[config.mk]
export PLATFORM = ihp-sg13g2
export DESIGN_NAME = execute_unit
export DESIGN_NICKNAME = d
export VERILOG_FILES = /design/src/rtl/execute_unit.sv
export SDC_FILE = /design/constraint.sdc
export NUM_CORES = 1
export LEC_CHECK = 0
export ABC_AREA = 1
export BUFFER_PORTS_ARGS = -buffer_cell sg13g2_buf_2
export CORE_UTILIZATION = 60
export DETAILED_ROUTE_END_ITERATION = 12
export GPL_TIMING_DRIVEN = 0
export PLACE_DENSITY = 0.87
export SKIP_LAST_GASP = 1
export SLEW_MARGIN = 20
export SYNTH_ARGS = -nofsm -noshare
export SYNTH_HDL_FRONTEND = slang
export SYNTH_SLANG_ARGS = --single-unit
[constraint.sdc]
create_clock -name clk -period 3.3 [get_ports clk]
set_clock_uncertainty 0.1 [all_clocks]
set_input_delay 0.495 -clock clk [delete_from_list [all_inputs] [get_ports clk]]
set_output_delay 0.495 -clock clk [all_outputs]
set_load 0.02 [all_outputs]
[src/rtl/execute_unit.sv]
// Single-issue ALU execute stage with a registered writeback port.
// Define EXEC_MUL_EN to build the iterative shift-add multiplier; otherwise opcode 111 is rejected via illegal.
module execute_unit #(
  parameter int DATA_W = 16,
  parameter int ADDR_W = 4
) (
  input  logic              clk,
  input  logic              reset_n,
  input  logic              issue_valid,
  output logic              issue_ready,
  input  logic [2:0]        issue_op,
  input  logic [ADDR_W-1:0] issue_rd,
  input  logic [DATA_W-1:0] operand_a,
  input  logic [DATA_W-1:0] operand_b,
  output logic              wb_enable,
  output logic [ADDR_W-1:0] wb_addr,
  output logic [DATA_W-1:0] wb_data,
  output logic              busy,
  output logic              flag_zero,
  output logic              flag_carry,
  output logic              illegal
);

  localparam logic [2:0] OP_ADD = 3'b000;
  localparam logic [2:0] OP_SUB = 3'b001;
  localparam logic [2:0] OP_AND = 3'b010;
  localparam logic [2:0] OP_OR  = 3'b011;
  localparam logic [2:0] OP_XOR = 3'b100;
  localparam logic [2:0] OP_SHL = 3'b101;
  localparam logic [2:0] OP_SHR = 3'b110;
  localparam logic [2:0] OP_MUL = 3'b111;

  typedef enum logic {IDLE, MUL} state_e;

  // Returns {carry, result}; carry is the carry-out for ADD and the borrow for SUB.
  function automatic logic [DATA_W:0] alu_op(input logic [2:0] op,
                                             input logic [DATA_W-1:0] a,
                                             input logic [DATA_W-1:0] b);
    logic [DATA_W:0] r;
    r = '0;
    case (op)
      OP_ADD:  r = {1'b0, a} + {1'b0, b};
      OP_SUB:  r = {1'b0, a} - {1'b0, b};
      OP_AND:  r = {1'b0, a & b};
      OP_OR:   r = {1'b0, a | b};
      OP_XOR:  r = {1'b0, a ^ b};
      OP_SHL:  r = {1'b0, a << b[3:0]};
      OP_SHR:  r = {1'b0, a >> b[3:0]};
      default: r = '0;
    endcase
    return r;
  endfunction

  state_e              state_q, state_d;
  logic                wb_en_q, wb_en_d;
  logic [ADDR_W-1:0]   wb_addr_q, wb_addr_d;
  logic [DATA_W-1:0]   wb_data_q, wb_data_d;
  logic                zero_q, zero_d;
  logic                carry_q, carry_d;
  logic                illegal_q, illegal_d;
  logic [DATA_W:0]     alu_res;
  logic                accept;

`ifdef EXEC_MUL_EN
  localparam int CNT_W = $clog2(DATA_W);
  localparam logic [CNT_W-1:0] CNT_LAST = CNT_W'(DATA_W - 1);

  logic                busy_q, busy_d;
  logic [ADDR_W-1:0]   rd_q, rd_d;
  logic [2*DATA_W-1:0] acc_q, acc_d;
  logic [2*DATA_W-1:0] mcand_q, mcand_d;
  logic [DATA_W-1:0]   mplier_q, mplier_d;
  logic [CNT_W-1:0]    cnt_q, cnt_d;
  logic [2*DATA_W-1:0] acc_step;
`endif

  assign issue_ready = (state_q == IDLE);
  assign accept      = issue_valid && issue_ready;
  assign alu_res     = alu_op(issue_op, operand_a, operand_b);

  always_comb begin
    state_d   = state_q;
    wb_en_d   = 1'b0;
    wb_addr_d = wb_addr_q;
    wb_data_d = wb_data_q;
    zero_d    = zero_q;
    carry_d   = carry_q;
    illegal_d = 1'b0;
`ifdef EXEC_MUL_EN
    busy_d    = busy_q;
    rd_d      = rd_q;
    acc_d     = acc_q;
    mcand_d   = mcand_q;
    mplier_d  = mplier_q;
    cnt_d     = cnt_q;
    acc_step  = mplier_q[0] ? (acc_q + mcand_q) : acc_q;
`endif

    if (accept) begin
      if (issue_op == OP_MUL) begin
`ifdef EXEC_MUL_EN
        state_d  = MUL;
        busy_d   = 1'b1;
        rd_d     = issue_rd;
        acc_d    = '0;
        mcand_d  = {{DATA_W{1'b0}}, operand_a};
        mplier_d = operand_b;
        cnt_d    = '0;
`else
        illegal_d = 1'b1;
`endif
      end else begin
        wb_en_d   = 1'b1;
        wb_addr_d = issue_rd;
        wb_data_d = alu_res[DATA_W-1:0];
        zero_d    = (alu_res[DATA_W-1:0] == '0);
        carry_d   = alu_res[DATA_W];
      end
    end

`ifdef EXEC_MUL_EN
    // One partial product per cycle; the last iteration writes back directly from the adder.
    if (state_q == MUL) begin
      acc_d    = acc_step;
      mcand_d  = mcand_q << 1;
      mplier_d = mplier_q >> 1;
      cnt_d    = cnt_q + CNT_W'(1);
      if (cnt_q == CNT_LAST) begin
        state_d   = IDLE;
        busy_d    = 1'b0;
        wb_en_d   = 1'b1;
        wb_addr_d = rd_q;
        wb_data_d = acc_step[DATA_W-1:0];
        zero_d    = (acc_step[DATA_W-1:0] == '0);
        carry_d   = |acc_step[2*DATA_W-1:DATA_W];
      end
    end
`endif
  end

  always_ff @(posedge clk) begin
    if (!reset_n) begin
      state_q   <= IDLE;
      wb_en_q   <= 1'b0;
      wb_addr_q <= '0;
      wb_data_q <= '0;
      zero_q    <= 1'b0;
      carry_q   <= 1'b0;
      illegal_q <= 1'b0;
`ifdef EXEC_MUL_EN
      busy_q    <= 1'b0;
`endif
    end else begin
      state_q   <= state_d;
      wb_en_q   <= wb_en_d;
      wb_addr_q <= wb_addr_d;
      wb_data_q <= wb_data_d;
      zero_q    <= zero_d;
      carry_q   <= carry_d;
      illegal_q <= illegal_d;
`ifdef EXEC_MUL_EN
      busy_q    <= busy_d;
`endif
    end
  end

`ifdef EXEC_MUL_EN
  // Multiplier datapath needs no reset: it is fully loaded on every MUL acceptance.
  always_ff @(posedge clk) begin
    rd_q     <= rd_d;
    acc_q    <= acc_d;
    mcand_q  <= mcand_d;
    mplier_q <= mplier_d;
    cnt_q    <= cnt_d;
  end

  assign busy = busy_q;
`else
  assign busy = 1'b0;
`endif

  assign wb_enable  = wb_en_q;
  assign wb_addr    = wb_addr_q;
  assign wb_data    = wb_data_q;
  assign flag_zero  = zero_q;
  assign flag_carry = carry_q;
  assign illegal    = illegal_q;

endmodule
==> flow_summary.yaml, run 1 <==
run_status:
  status: "finished, final reports clean"
drt:
  drt_iter0_drc: 637
  wl_per_cell_um: 23.84
  via_per_inst: 6.377
  first_pass_iters: 5
  wl_metal3_mm: 8.540
  metal4RoutedLength_mm: 1.607
  ant_nets: 0
  vias: 5019
  routed_wl_mm: 18.76
  drc: 0
  metal2_length_mm: 8.506
cts:
  cts_tree: "done"
  cts_setup_buffers: 0
  htree_levels: 2
  clkLatencyLatePin_ns: 0.19
  cts-root-buf: "buf_4"
  cts_made_buffers: 5
  clk_pin_slew_ns: 0.05
  cts_hold_buf: 0
  clock_sinks: 24
  cts_resized: 0
  clock_path_buffers: 2
sta:
  worstMarginPinSlew_ns: 0.3316
  timing.final.crit_share_pct: 93.16
  final-hold-violation-count: 0
  rsz0062_at_grt: "no"
  drv_fanout: 0
  slew_viol_final: 0
  fmax_mhz: 325.3
  setup_slack_ns: 0.2256
  slew-limit-headroom_pct: 86.77
  worst_hold_slack_ns: 0.2054
  period_minus_slack_ns: 3.074
  setup_violations: 0
finish:
  design_area_mm2: 0.007782
  syn_to_final_growth_pct: 14.68
  drive_gt1_share_pct: 14.36
  stdcell_count: 787
  fin_nets: 831
  antenna_cells: 0
placement:
  dp.cells: 782
  pre_cts_slack_ns: -0.005827
  port-buffer-count: 59
  dp_hpwl_mm: 16.22
  placed_cell_area_mm2: 0.007706
  place_congestion: 0.5709
grt:
  grt.overflow.total: 0
  first_global_vias: 4734
  grt_max_degree: 9
  grt_pass1_wl_mm: 29.70
  antenna_found_initial: 0
  grt_usage_pct: 12.81
critical_path:
  reg2reg_depth: 2
  worstPathMaxFanout: 8
  slowest_stage: "nor3_1"
  crit_path_max_incr_delay_ns: 0.21
  crit_path_start: "operand_b[0]"
  crit_chain: "buf_4 > buf_2 > buf_2 > buf_2 > buf_1 > o21ai_1 > o21ai_1 > nand2_1 > o21ai_1 > o21ai_1 > nor3_1 > nand3_1 > nor3_1 > nand3_1 > nand3b_1 > nor2_1 > nand2_1 > nor2_1 > nand2_1 > nor2_2 > nand2_2 > nor2_2 > nand2_2 > a21oi_2"
  endpoint: "flag_zero$_SDFFE_PN0P_"
  path_common_cell: "o21ai_1"
  worstReg2RegStart: "wb_data[10]$_SDFFE_PN0P_"
  timing.rr.end: "wb_data[10]$_SDFFE_PN0P_"
  cp_data_arrival_time_ns: 3.05
  cp-start-kind: "primary input"
  crit_type: "in -> reg"
  r2r_slack_ns: 2.71
  cp_data_required_time_ns: 3.28
  endpoint_kind: "flip-flop"
synthesis:
  ys_types: 35
  avgSynthCellArea_um2: 10.13
  ys.warnings.count: 1
  ys_seq_area_share_pct: 17.33
  syn_area_mm2: 0.006786
  syn_inst: 670
  ys.flop_type: "dfrbpq_1"
  ys_ff_latch: 24
hold_path:
  hold_path_class: "reg -> reg"
power_and_ir_drop:
  ir_worst_vdd_v: 0.002440
  leakage_uw: 0.2204
  total_power_uw: 917.7
  power.density_mw_per_mm2: 117.9
run:
  maxCapViolCount: 0
floorplanning:
  start_util_pct: 62.68
  tapCellCount: 0
  die_y_um: 141.3
  die_x_um: 141.3
  rows: 27
  io_pins: 68
  core_area_mm2: 0.01083
  dieArea_mm2: 0.01998
-- worst max-delay path: cells and delay by family --
kind	cells	cell delay (ns)
and+or+nand+nor	14	1.39
buffers and inverters	5	0.62
AOI/OAI and AO/OA	5	0.57
-- metal layers --
| metal | GRT usage [%] | vias to the layer above | share of wire [%] |
|---|---|---|---|
| Metal3 | 21.13 | 346 | 46 |
| Metal5 | 0 | - | 0.58 |
| Metal4 | 0.1627 | 15 | 8.6 |
| Metal1 | - | 2441 | - |
| Metal2 | 31.06 | 2217 | 45 |
-- final cells by class --
type	count	area, um2
multi-input combinational	523	4772
fill	618	3045
sequential	24	1176
timing repair buffer	88	749.3
inverter	87	489.9
buffer	34	333.9
tie	26	188.7
clock buffer	5	72.58
-- Yosys cell counts, types with 3 or more instances --
cell type / instances / area share [%]
nor2_1: 65 / 7.0
a221oi_1: 4 / 0.86
buf_1: 24 / 2.6
o21ai_1: 58 / 7.8
mux2_1: 6 / 1.6
nor3_1: 28 / 3.7
a21oi_2: 3 / 0.64
a22oi_1: 29 / 4.6
nand2_1: 123 / 13
buf_8: 4 / 1.4
inv_1: 80 / 6.4
dfrbpq_1: 24 / 17
and2_1: 6 / 0.80
buf_2: 4 / 0.53
nand3_1: 56 / 7.5
inv_2: 6 / 0.64
nor2_2: 5 / 0.80
a21oi_1: 55 / 7.4
nand4_1: 4 / 0.64
nand3b_1: 8 / 1.5
nand2b_1: 21 / 2.8
nand2_2: 15 / 2.4
nor2b_1: 7 / 0.94
xnor2_1: 15 / 3.2
nor3_2: 3 / 0.72
a21o_1: 5 / 0.94
-- cell families after synthesis --
kind of cell | Yosys count | synth area share [%]
AOI/OAI and AO/OA | 154 | 22.18
xor gates and xnor gates | 15 | 3.209
buffers and inverters | 121 | 12.14
DFF | 24 | 17.33
muxes | 6 | 1.605
other | 2 | 0.2139
and+or+nand+nor | 348 | 43.32
-- per-stage QoR --
step,TNS (ns),util (%)
2_1_floorplan,0,-
3_3_place_gp,0,69.23
3_5_place_dp,-0.005827,71.17
4_1_cts,0,71.85
5_1_grt,0,71.88
6_report,0,71.88
-- cell usage in the layout, fill, tap and decap left out, types with 2 or more instances in the layout --
cell type  instances
inv_1             80
nor2b_2            2
tiehi             25
a22oi_1           29
nand3b_1           8
nand2b_2           2
buf_4              7
buf_1             51
a221oi_1           4
buf_8              4
dfrbpq_1          24
and2_1             6
a21o_1             5
nand3_1           56
o21ai_1           58
inv_2              6
nand4_1            4
a21oi_1           55
nor2_1            65
nor3_2             3
nand2b_1          21
nand2_1          123
a21oi_2            3
nand2_2           15
nor2b_1            7
mux2_1             6
xnor2_1           15
nor3_1            28
nor2_2             5
buf_2             65
-- power by group --
part | switching [uW] | internal, uW
Clock | 64.5 | 56.0
Combinational | 235 | 134
Sequential | 7.53 | 421
Total | 307 | 611
-- registers in the layout, summed over array words and instances, names as in the netlist --
| register | count |
|---|---|
| wb_data | 16 |
| wb_enable | 1 |
| wb_addr | 4 |
| flag_carry | 1 |
| illegal | 1 |
| flag_zero | 1 |
-- worst min-delay path by stage --
stage / startpoint / to / slack [ns] / cells past startpoint
6_report: wb_data[12]$_SDFFE_PN0P_ / wb_data[12]$_SDFFE_PN0P_ / 0.21 / 2
3_3_place_gp: wb_data[9]$_SDFFE_PN0P_ / wb_data[9]$_SDFFE_PN0P_ / 0.19 / 2
2_1_floorplan: wb_data[10]$_SDFFE_PN0P_ / wb_data[10]$_SDFFE_PN0P_ / 0.24 / 2
5_1_grt: wb_data[12]$_SDFFE_PN0P_ / wb_data[12]$_SDFFE_PN0P_ / 0.22 / 2
3_5_place_dp: wb_data[12]$_SDFFE_PN0P_ / wb_data[12]$_SDFFE_PN0P_ / 0.20 / 2
4_1_cts: wb_data[12]$_SDFFE_PN0P_ / wb_data[12]$_SDFFE_PN0P_ / 0.21 / 2
Note: power is estimated with default switching activity, not from simulation.
==> run 2: changes to the inputs <==
Settings changed: CELL_PAD_IN_SITES_DETAIL_PLACEMENT from default to 1, CELL_PAD_IN_SITES_GLOBAL_PLACEMENT from default to 1, CORE_UTILIZATION 60 to 43.
==> flow_summary.yaml, run 2 (synthesized netlist as in run 1, its figures left out) <==
grt:
  grt_usage_pct: 10.54
  grt.overflow.total: 0
  grt_max_degree: 9
  first_global_vias: 4888
  grt_pass1_wl_mm: 32.07
  antenna_found_initial: 0
placement:
  port-buffer-count: 59
  dp_hpwl_mm: 18.05
  place_congestion: 0.5583
floorplanning:
  rows: 32
  core_area_mm2: 0.01515
  start_util_pct: 44.78
  dieArea_mm2: 0.02580
  die_y_um: 160.6
  tapCellCount: 0
  io_pins: 68
  die_x_um: 160.6
cts:
  clk_pin_slew_ns: 0.04
  cts_tree: "done"
  cts_made_buffers: 5
  clock_sinks: 24
  cts-root-buf: "buf_4"
  htree_levels: 2
  clkLatencyLatePin_ns: 0.18
  cts_setup_buffers: 0
  clock_path_buffers: 2
critical_path:
  path_common_cell: "o21ai_1"
  worstPathMaxFanout: 8
  cp_data_arrival_time_ns: 3.06
  cp-start-kind: "primary input"
  crit_path_max_incr_delay_ns: 0.22
  crit_type: "in -> reg"
  crit_chain: "buf_4 > buf_2 > buf_1 > buf_2 > buf_1 > o21ai_1 > o21ai_1 > nand2_1 > o21ai_1 > o21ai_1 > nor3_2 > nand3_1 > nor3_1 > nand3_1 > nand3b_1 > nor2_1 > nand2_1 > nor2_1 > nand2_1 > nor2_2 > nand2_2 > nor2_2 > nand2_2 > a21oi_2"
  cp_data_required_time_ns: 3.27
  cpLargestDelayFamily: "simple AND/OR/NAND/NOR gates"
  crit_buf_inv: 5
  slowest_stage: "o21ai_1"
  endpoint_kind: "flip-flop"
run_status:
  status: "finished, final reports clean"
hold_path:
  hold_path_class: "reg -> reg"
sta:
  setup_violations: 0
  final-hold-violation-count: 0
  fmax_mhz: 323.8
  rsz0062_at_grt: "no"
  worstMarginPinSlew_ns: 0.3577
  slew_viol_final: 0
  drv_fanout: 0
  slew-limit-headroom_pct: 85.74
  timing.final.crit_share_pct: 93.59
  period_minus_slack_ns: 3.088
  worst_hold_slack_ns: 0.2117
finish:
  fin_nets: 831
  layout_common_cells: "nand2_1, inv_1, nor2_1"
  final_common_cell: "nand2_1"
  largest_reg_flops: 16
  drive_gt1_share_pct: 14.49
  syn_to_final_growth_pct: 14.87
  antenna_cells: 0
run:
  maxCapViolCount: 0
drt:
  ant_nets: 0
  via_per_inst: 6.225
  first_pass_iters: 5
  routed_wl_mm: 20.60
  drt_iter0_drc: 288
  wl_per_cell_um: 26.17
  drc: 0
  vias: 4899
power_and_ir_drop:
  power.density_mw_per_mm2: 117.5
  total_power_uw: 915.8
  leakage_uw: 0.3986
  ir_worst_vdd_v: 0.002169
==> run 2: changes by cell type in the layout (fill, tap and decap cells not counted) <==
cell	previous run	this run
buf_1	51	52
buf_2	65	64
nor3_1	28	26
nor3_2	3	5
==> run 2: path summary, 6_finish.rpt <==
path	startpoint	endpoint	slack [ns]	depth (start not counted)
max	operand_b[0]	flag_zero$_SDFFE_PN0P_	0.21	24
min	wb_data[5]$_SDFFE_PN0P_	wb_data[5]$_SDFFE_PN0P_	0.21	2
max reg2reg	wb_data[6]$_SDFFE_PN0P_	wb_data[6]$_SDFFE_PN0P_	2.72	2
min reg2reg	wb_data[5]$_SDFFE_PN0P_	wb_data[5]$_SDFFE_PN0P_	0.21	2
==> run 2: final cells by class <==
type	count	area (um2)
clock buffers	5	72.58
fillers	1281	7359
plain buffers	34	333.9
multi-input cells	523	4786
tie cells	26	188.7
repair buffers	88	747.5
inverters	87	489.9
flip-flops and latches	24	1176
==> run 2: worst min-delay path, stage by stage, from the launching register on <==
cell	delay, ns
dfrbpq_1	0.18
nand2_1	0.04
a22oi_1	0.06
==> run 2: metrics by stage <==
step | instances | setup WS (ns) | utilization (%) | area [um2] | setup TNS, ns
floorplan | 694 | 0.8562 | - | 6960 | 0
global placement | 753 | 0.3691 | 49.46 | 7495 | 0
detailed placement | 782 | -0.04668 | 50.85 | 7706 | -0.04668
CTS | 787 | 0.1443 | 51.33 | 7778 | 0
global route | 787 | 0.01246 | 51.44 | 7795 | 0
finish | 787 | 0.2116 | 51.44 | 7795 | 0
==> run 2: per-layer routing <==
metal	vias up	GRT usage [%]	wire length (um)
Metal4	4	0.2453	1512
Metal5	-	0	17
Metal3	195	14.99	8455
Metal1	2446	-	-
Metal2	2254	28.58	10610
==> run 2: where the power goes <==
group	total, uW	switching, uW	internal [uW]
Clock	114	57.9	55.8
Sequential	428	6.91	421
Combinational	374	239	134
==> run 2: repair_timing <==
| item | in CTS | in global routing |
|---|---|---|
| hold buffers | 0 | 0 |
| resized for setup | 0 | 3 |
| endpoints found under the setup margin | 0 | 3 |
==> run 3: changes to the inputs <==
Settings changed: REMOVE_ABC_BUFFERS from default to 1.
==> flow_summary.yaml, run 3 (synthesized netlist as in run 1, its figures left out) <==
drt:
  first_pass_iters: 4
  metal4RoutedLength_um: 930
  routed_wl_mm: 20.13
  vias: 4830
  ant_nets: 0
  wl_metal3_mm: 8.388
  drc: 0
  drt_iter0_drc: 385
  via_per_inst: 6.200
  wl_per_cell_um: 25.84
  metal2_length_mm: 10.80
critical_path:
  crit_buf_inv: 6
  cp_data_required_time_ns: 3.27
  cp-start-kind: "primary input"
  crit_path_start: "operand_b[0]"
  cp_data_arrival_time_ns: 2.97
  crit_type: "in -> reg"
  endpoint_kind: "flip-flop"
  endpoint: "flag_zero$_SDFFE_PN0P_"
  crit_path_max_incr_delay_ns: 0.26
  r2r_slack_ns: 2.71
  worstPathMaxFanout: 8
  slowest_stage: "nand4_1"
  worstReg2RegStart: "wb_data[6]$_SDFFE_PN0P_"
  path_depth: 25
  cpLargestDelayFamily: "simple AND/OR/NAND/NOR gates"
  timing.rr.end: "wb_data[6]$_SDFFE_PN0P_"
  reg2reg_depth: 2
sta:
  slew_viol_final: 0
  drv_fanout: 0
  final-hold-violation-count: 0
  timing.final.crit_share_pct: 90.84
  setup_slack_ns: 0.3022
  slew-limit-headroom_pct: 84.17
  period_minus_slack_ns: 2.998
  fmax_mhz: 333.6
  rsz0062_at_grt: "no"
  worstMarginPinSlew_ns: 0.3968
  setup_violations: 0
power_and_ir_drop:
  leakage_uw: 0.3925
  total_power_uw: 907.0
  power.density_mw_per_mm2: 118.3
  ir_worst_vdd_v: 0.004314
finish:
  syn_to_final_growth_pct: 12.97
  nFillCells: 1319
  layout_common_cells: "nand2_1, inv_1, buf_2"
  stdcell_count: 779
  fin_nets: 823
  largest_reg_flops: 16
  final_common_cell: "nand2_1"
  drive_gt1_share_pct: 14.51
  antenna_cells: 0
cts:
  clock_path_buffers: 2
  cts_hold_buf: 0
  clock_sinks: 24
  cts_made_buffers: 5
  cts-root-buf: "buf_4"
  clkLatencyLatePin_ns: 0.19
  clk_pin_slew_ns: 0.04
  cts_tree: "done"
  htree_levels: 2
placement:
  pre_cts_slack_ns: -0.02614
  dp_hpwl_mm: 17.40
  port-buffer-count: 65
  dp.cells: 773
  place_congestion: 0.5403
floorplanning:
  tapCellCount: 0
  core_area_mm2: 0.01515
  io_pins: 68
  start_util_pct: 44.78
  dieArea_mm2: 0.02580
  rows: 32
  die_y_um: 160.6
  die_x_um: 160.6
run:
  maxCapViolCount: 0
run_status:
  status: "finished, final reports clean"
grt:
  first_global_vias: 4911
  grt.overflow.total: 0
  antenna_found_initial: 0
  grt_usage_pct: 10.37
  grt_pass1_wl_mm: 31.62
  grt_max_degree: 9
hold_path:
  hold_path_class: "reg -> reg"
[run 3: changes by cell type in the layout (fill, tap and decap cells not counted), sizes merged]
cell,change
buf,-8
[run 3: layout make-up]
cell class / instances / area [um2] / area share [%]
multi-input cells: 523 / 4786 / 62.44
flip-flops and latches: 24 / 1176 / 15.34
clock buffers: 5 / 72.58 / 0.9467
inverters: 87 / 489.9 / 6.391
repair buffers: 114 / 952.6 / 12.43
tie cells: 26 / 188.7 / 2.462
[run 3: per-layer routing]
metal	vias to the layer above	part of all wire [%]	GRT usage (%)
Metal4	2	4.6	0.1577
Metal3	150	42	14.91
Metal1	2426	-	-
Metal5	-	0.060	0
Metal2	2252	54	28.00
[run 3: power by group]
part	switching, uW	internal, uW
combinational	237	129
clock	56.3	55.8
sequential	7.04	421
total	300	606
[run 3: how the worst min path moves through the flow]
| stage | to | depth (start not counted) | startpoint |
|---|---|---|---|
| after CTS | wb_data[1]$_SDFFE_PN0P_ | 2 | wb_data[1]$_SDFFE_PN0P_ |
| after detailed placement | wb_data[1]$_SDFFE_PN0P_ | 2 | wb_data[1]$_SDFFE_PN0P_ |
| after floorplan | wb_data[14]$_SDFFE_PN0P_ | 2 | wb_data[14]$_SDFFE_PN0P_ |
| after global routing | wb_data[10]$_SDFFE_PN0P_ | 2 | wb_data[10]$_SDFFE_PN0P_ |
| final | wb_data[10]$_SDFFE_PN0P_ | 2 | wb_data[10]$_SDFFE_PN0P_ |
| after global placement | flag_carry$_SDFFE_PN0P_ | 2 | flag_carry$_SDFFE_PN0P_ |
[run 3: worst register-to-register path, delay by kind of cell (launching register included)]
family | cells | stage delay [ns]
compound gates | 1 | 0.10
flops | 1 | 0.19
simple gates | 1 | 0.06
[run 3: timing repair]
item,in CTS,in global routing
endpoints found under the setup margin,0,3
setup buffers,0,2
gates resized for setup,0,6
[run 3: per-stage QoR]
step                      TNS (ns)  util [%]  cell area, um2  hold slack (ns)
after floorplan                  0         -            6626           0.2370
after global placement    -0.01168     47.62            7216           0.1920
after detailed placement  -0.02614     49.92            7564           0.1972
after CTS                        0     50.40            7637           0.2102
after global routing             0     50.59            7666           0.2228
final                            0     50.59            7666           0.2071
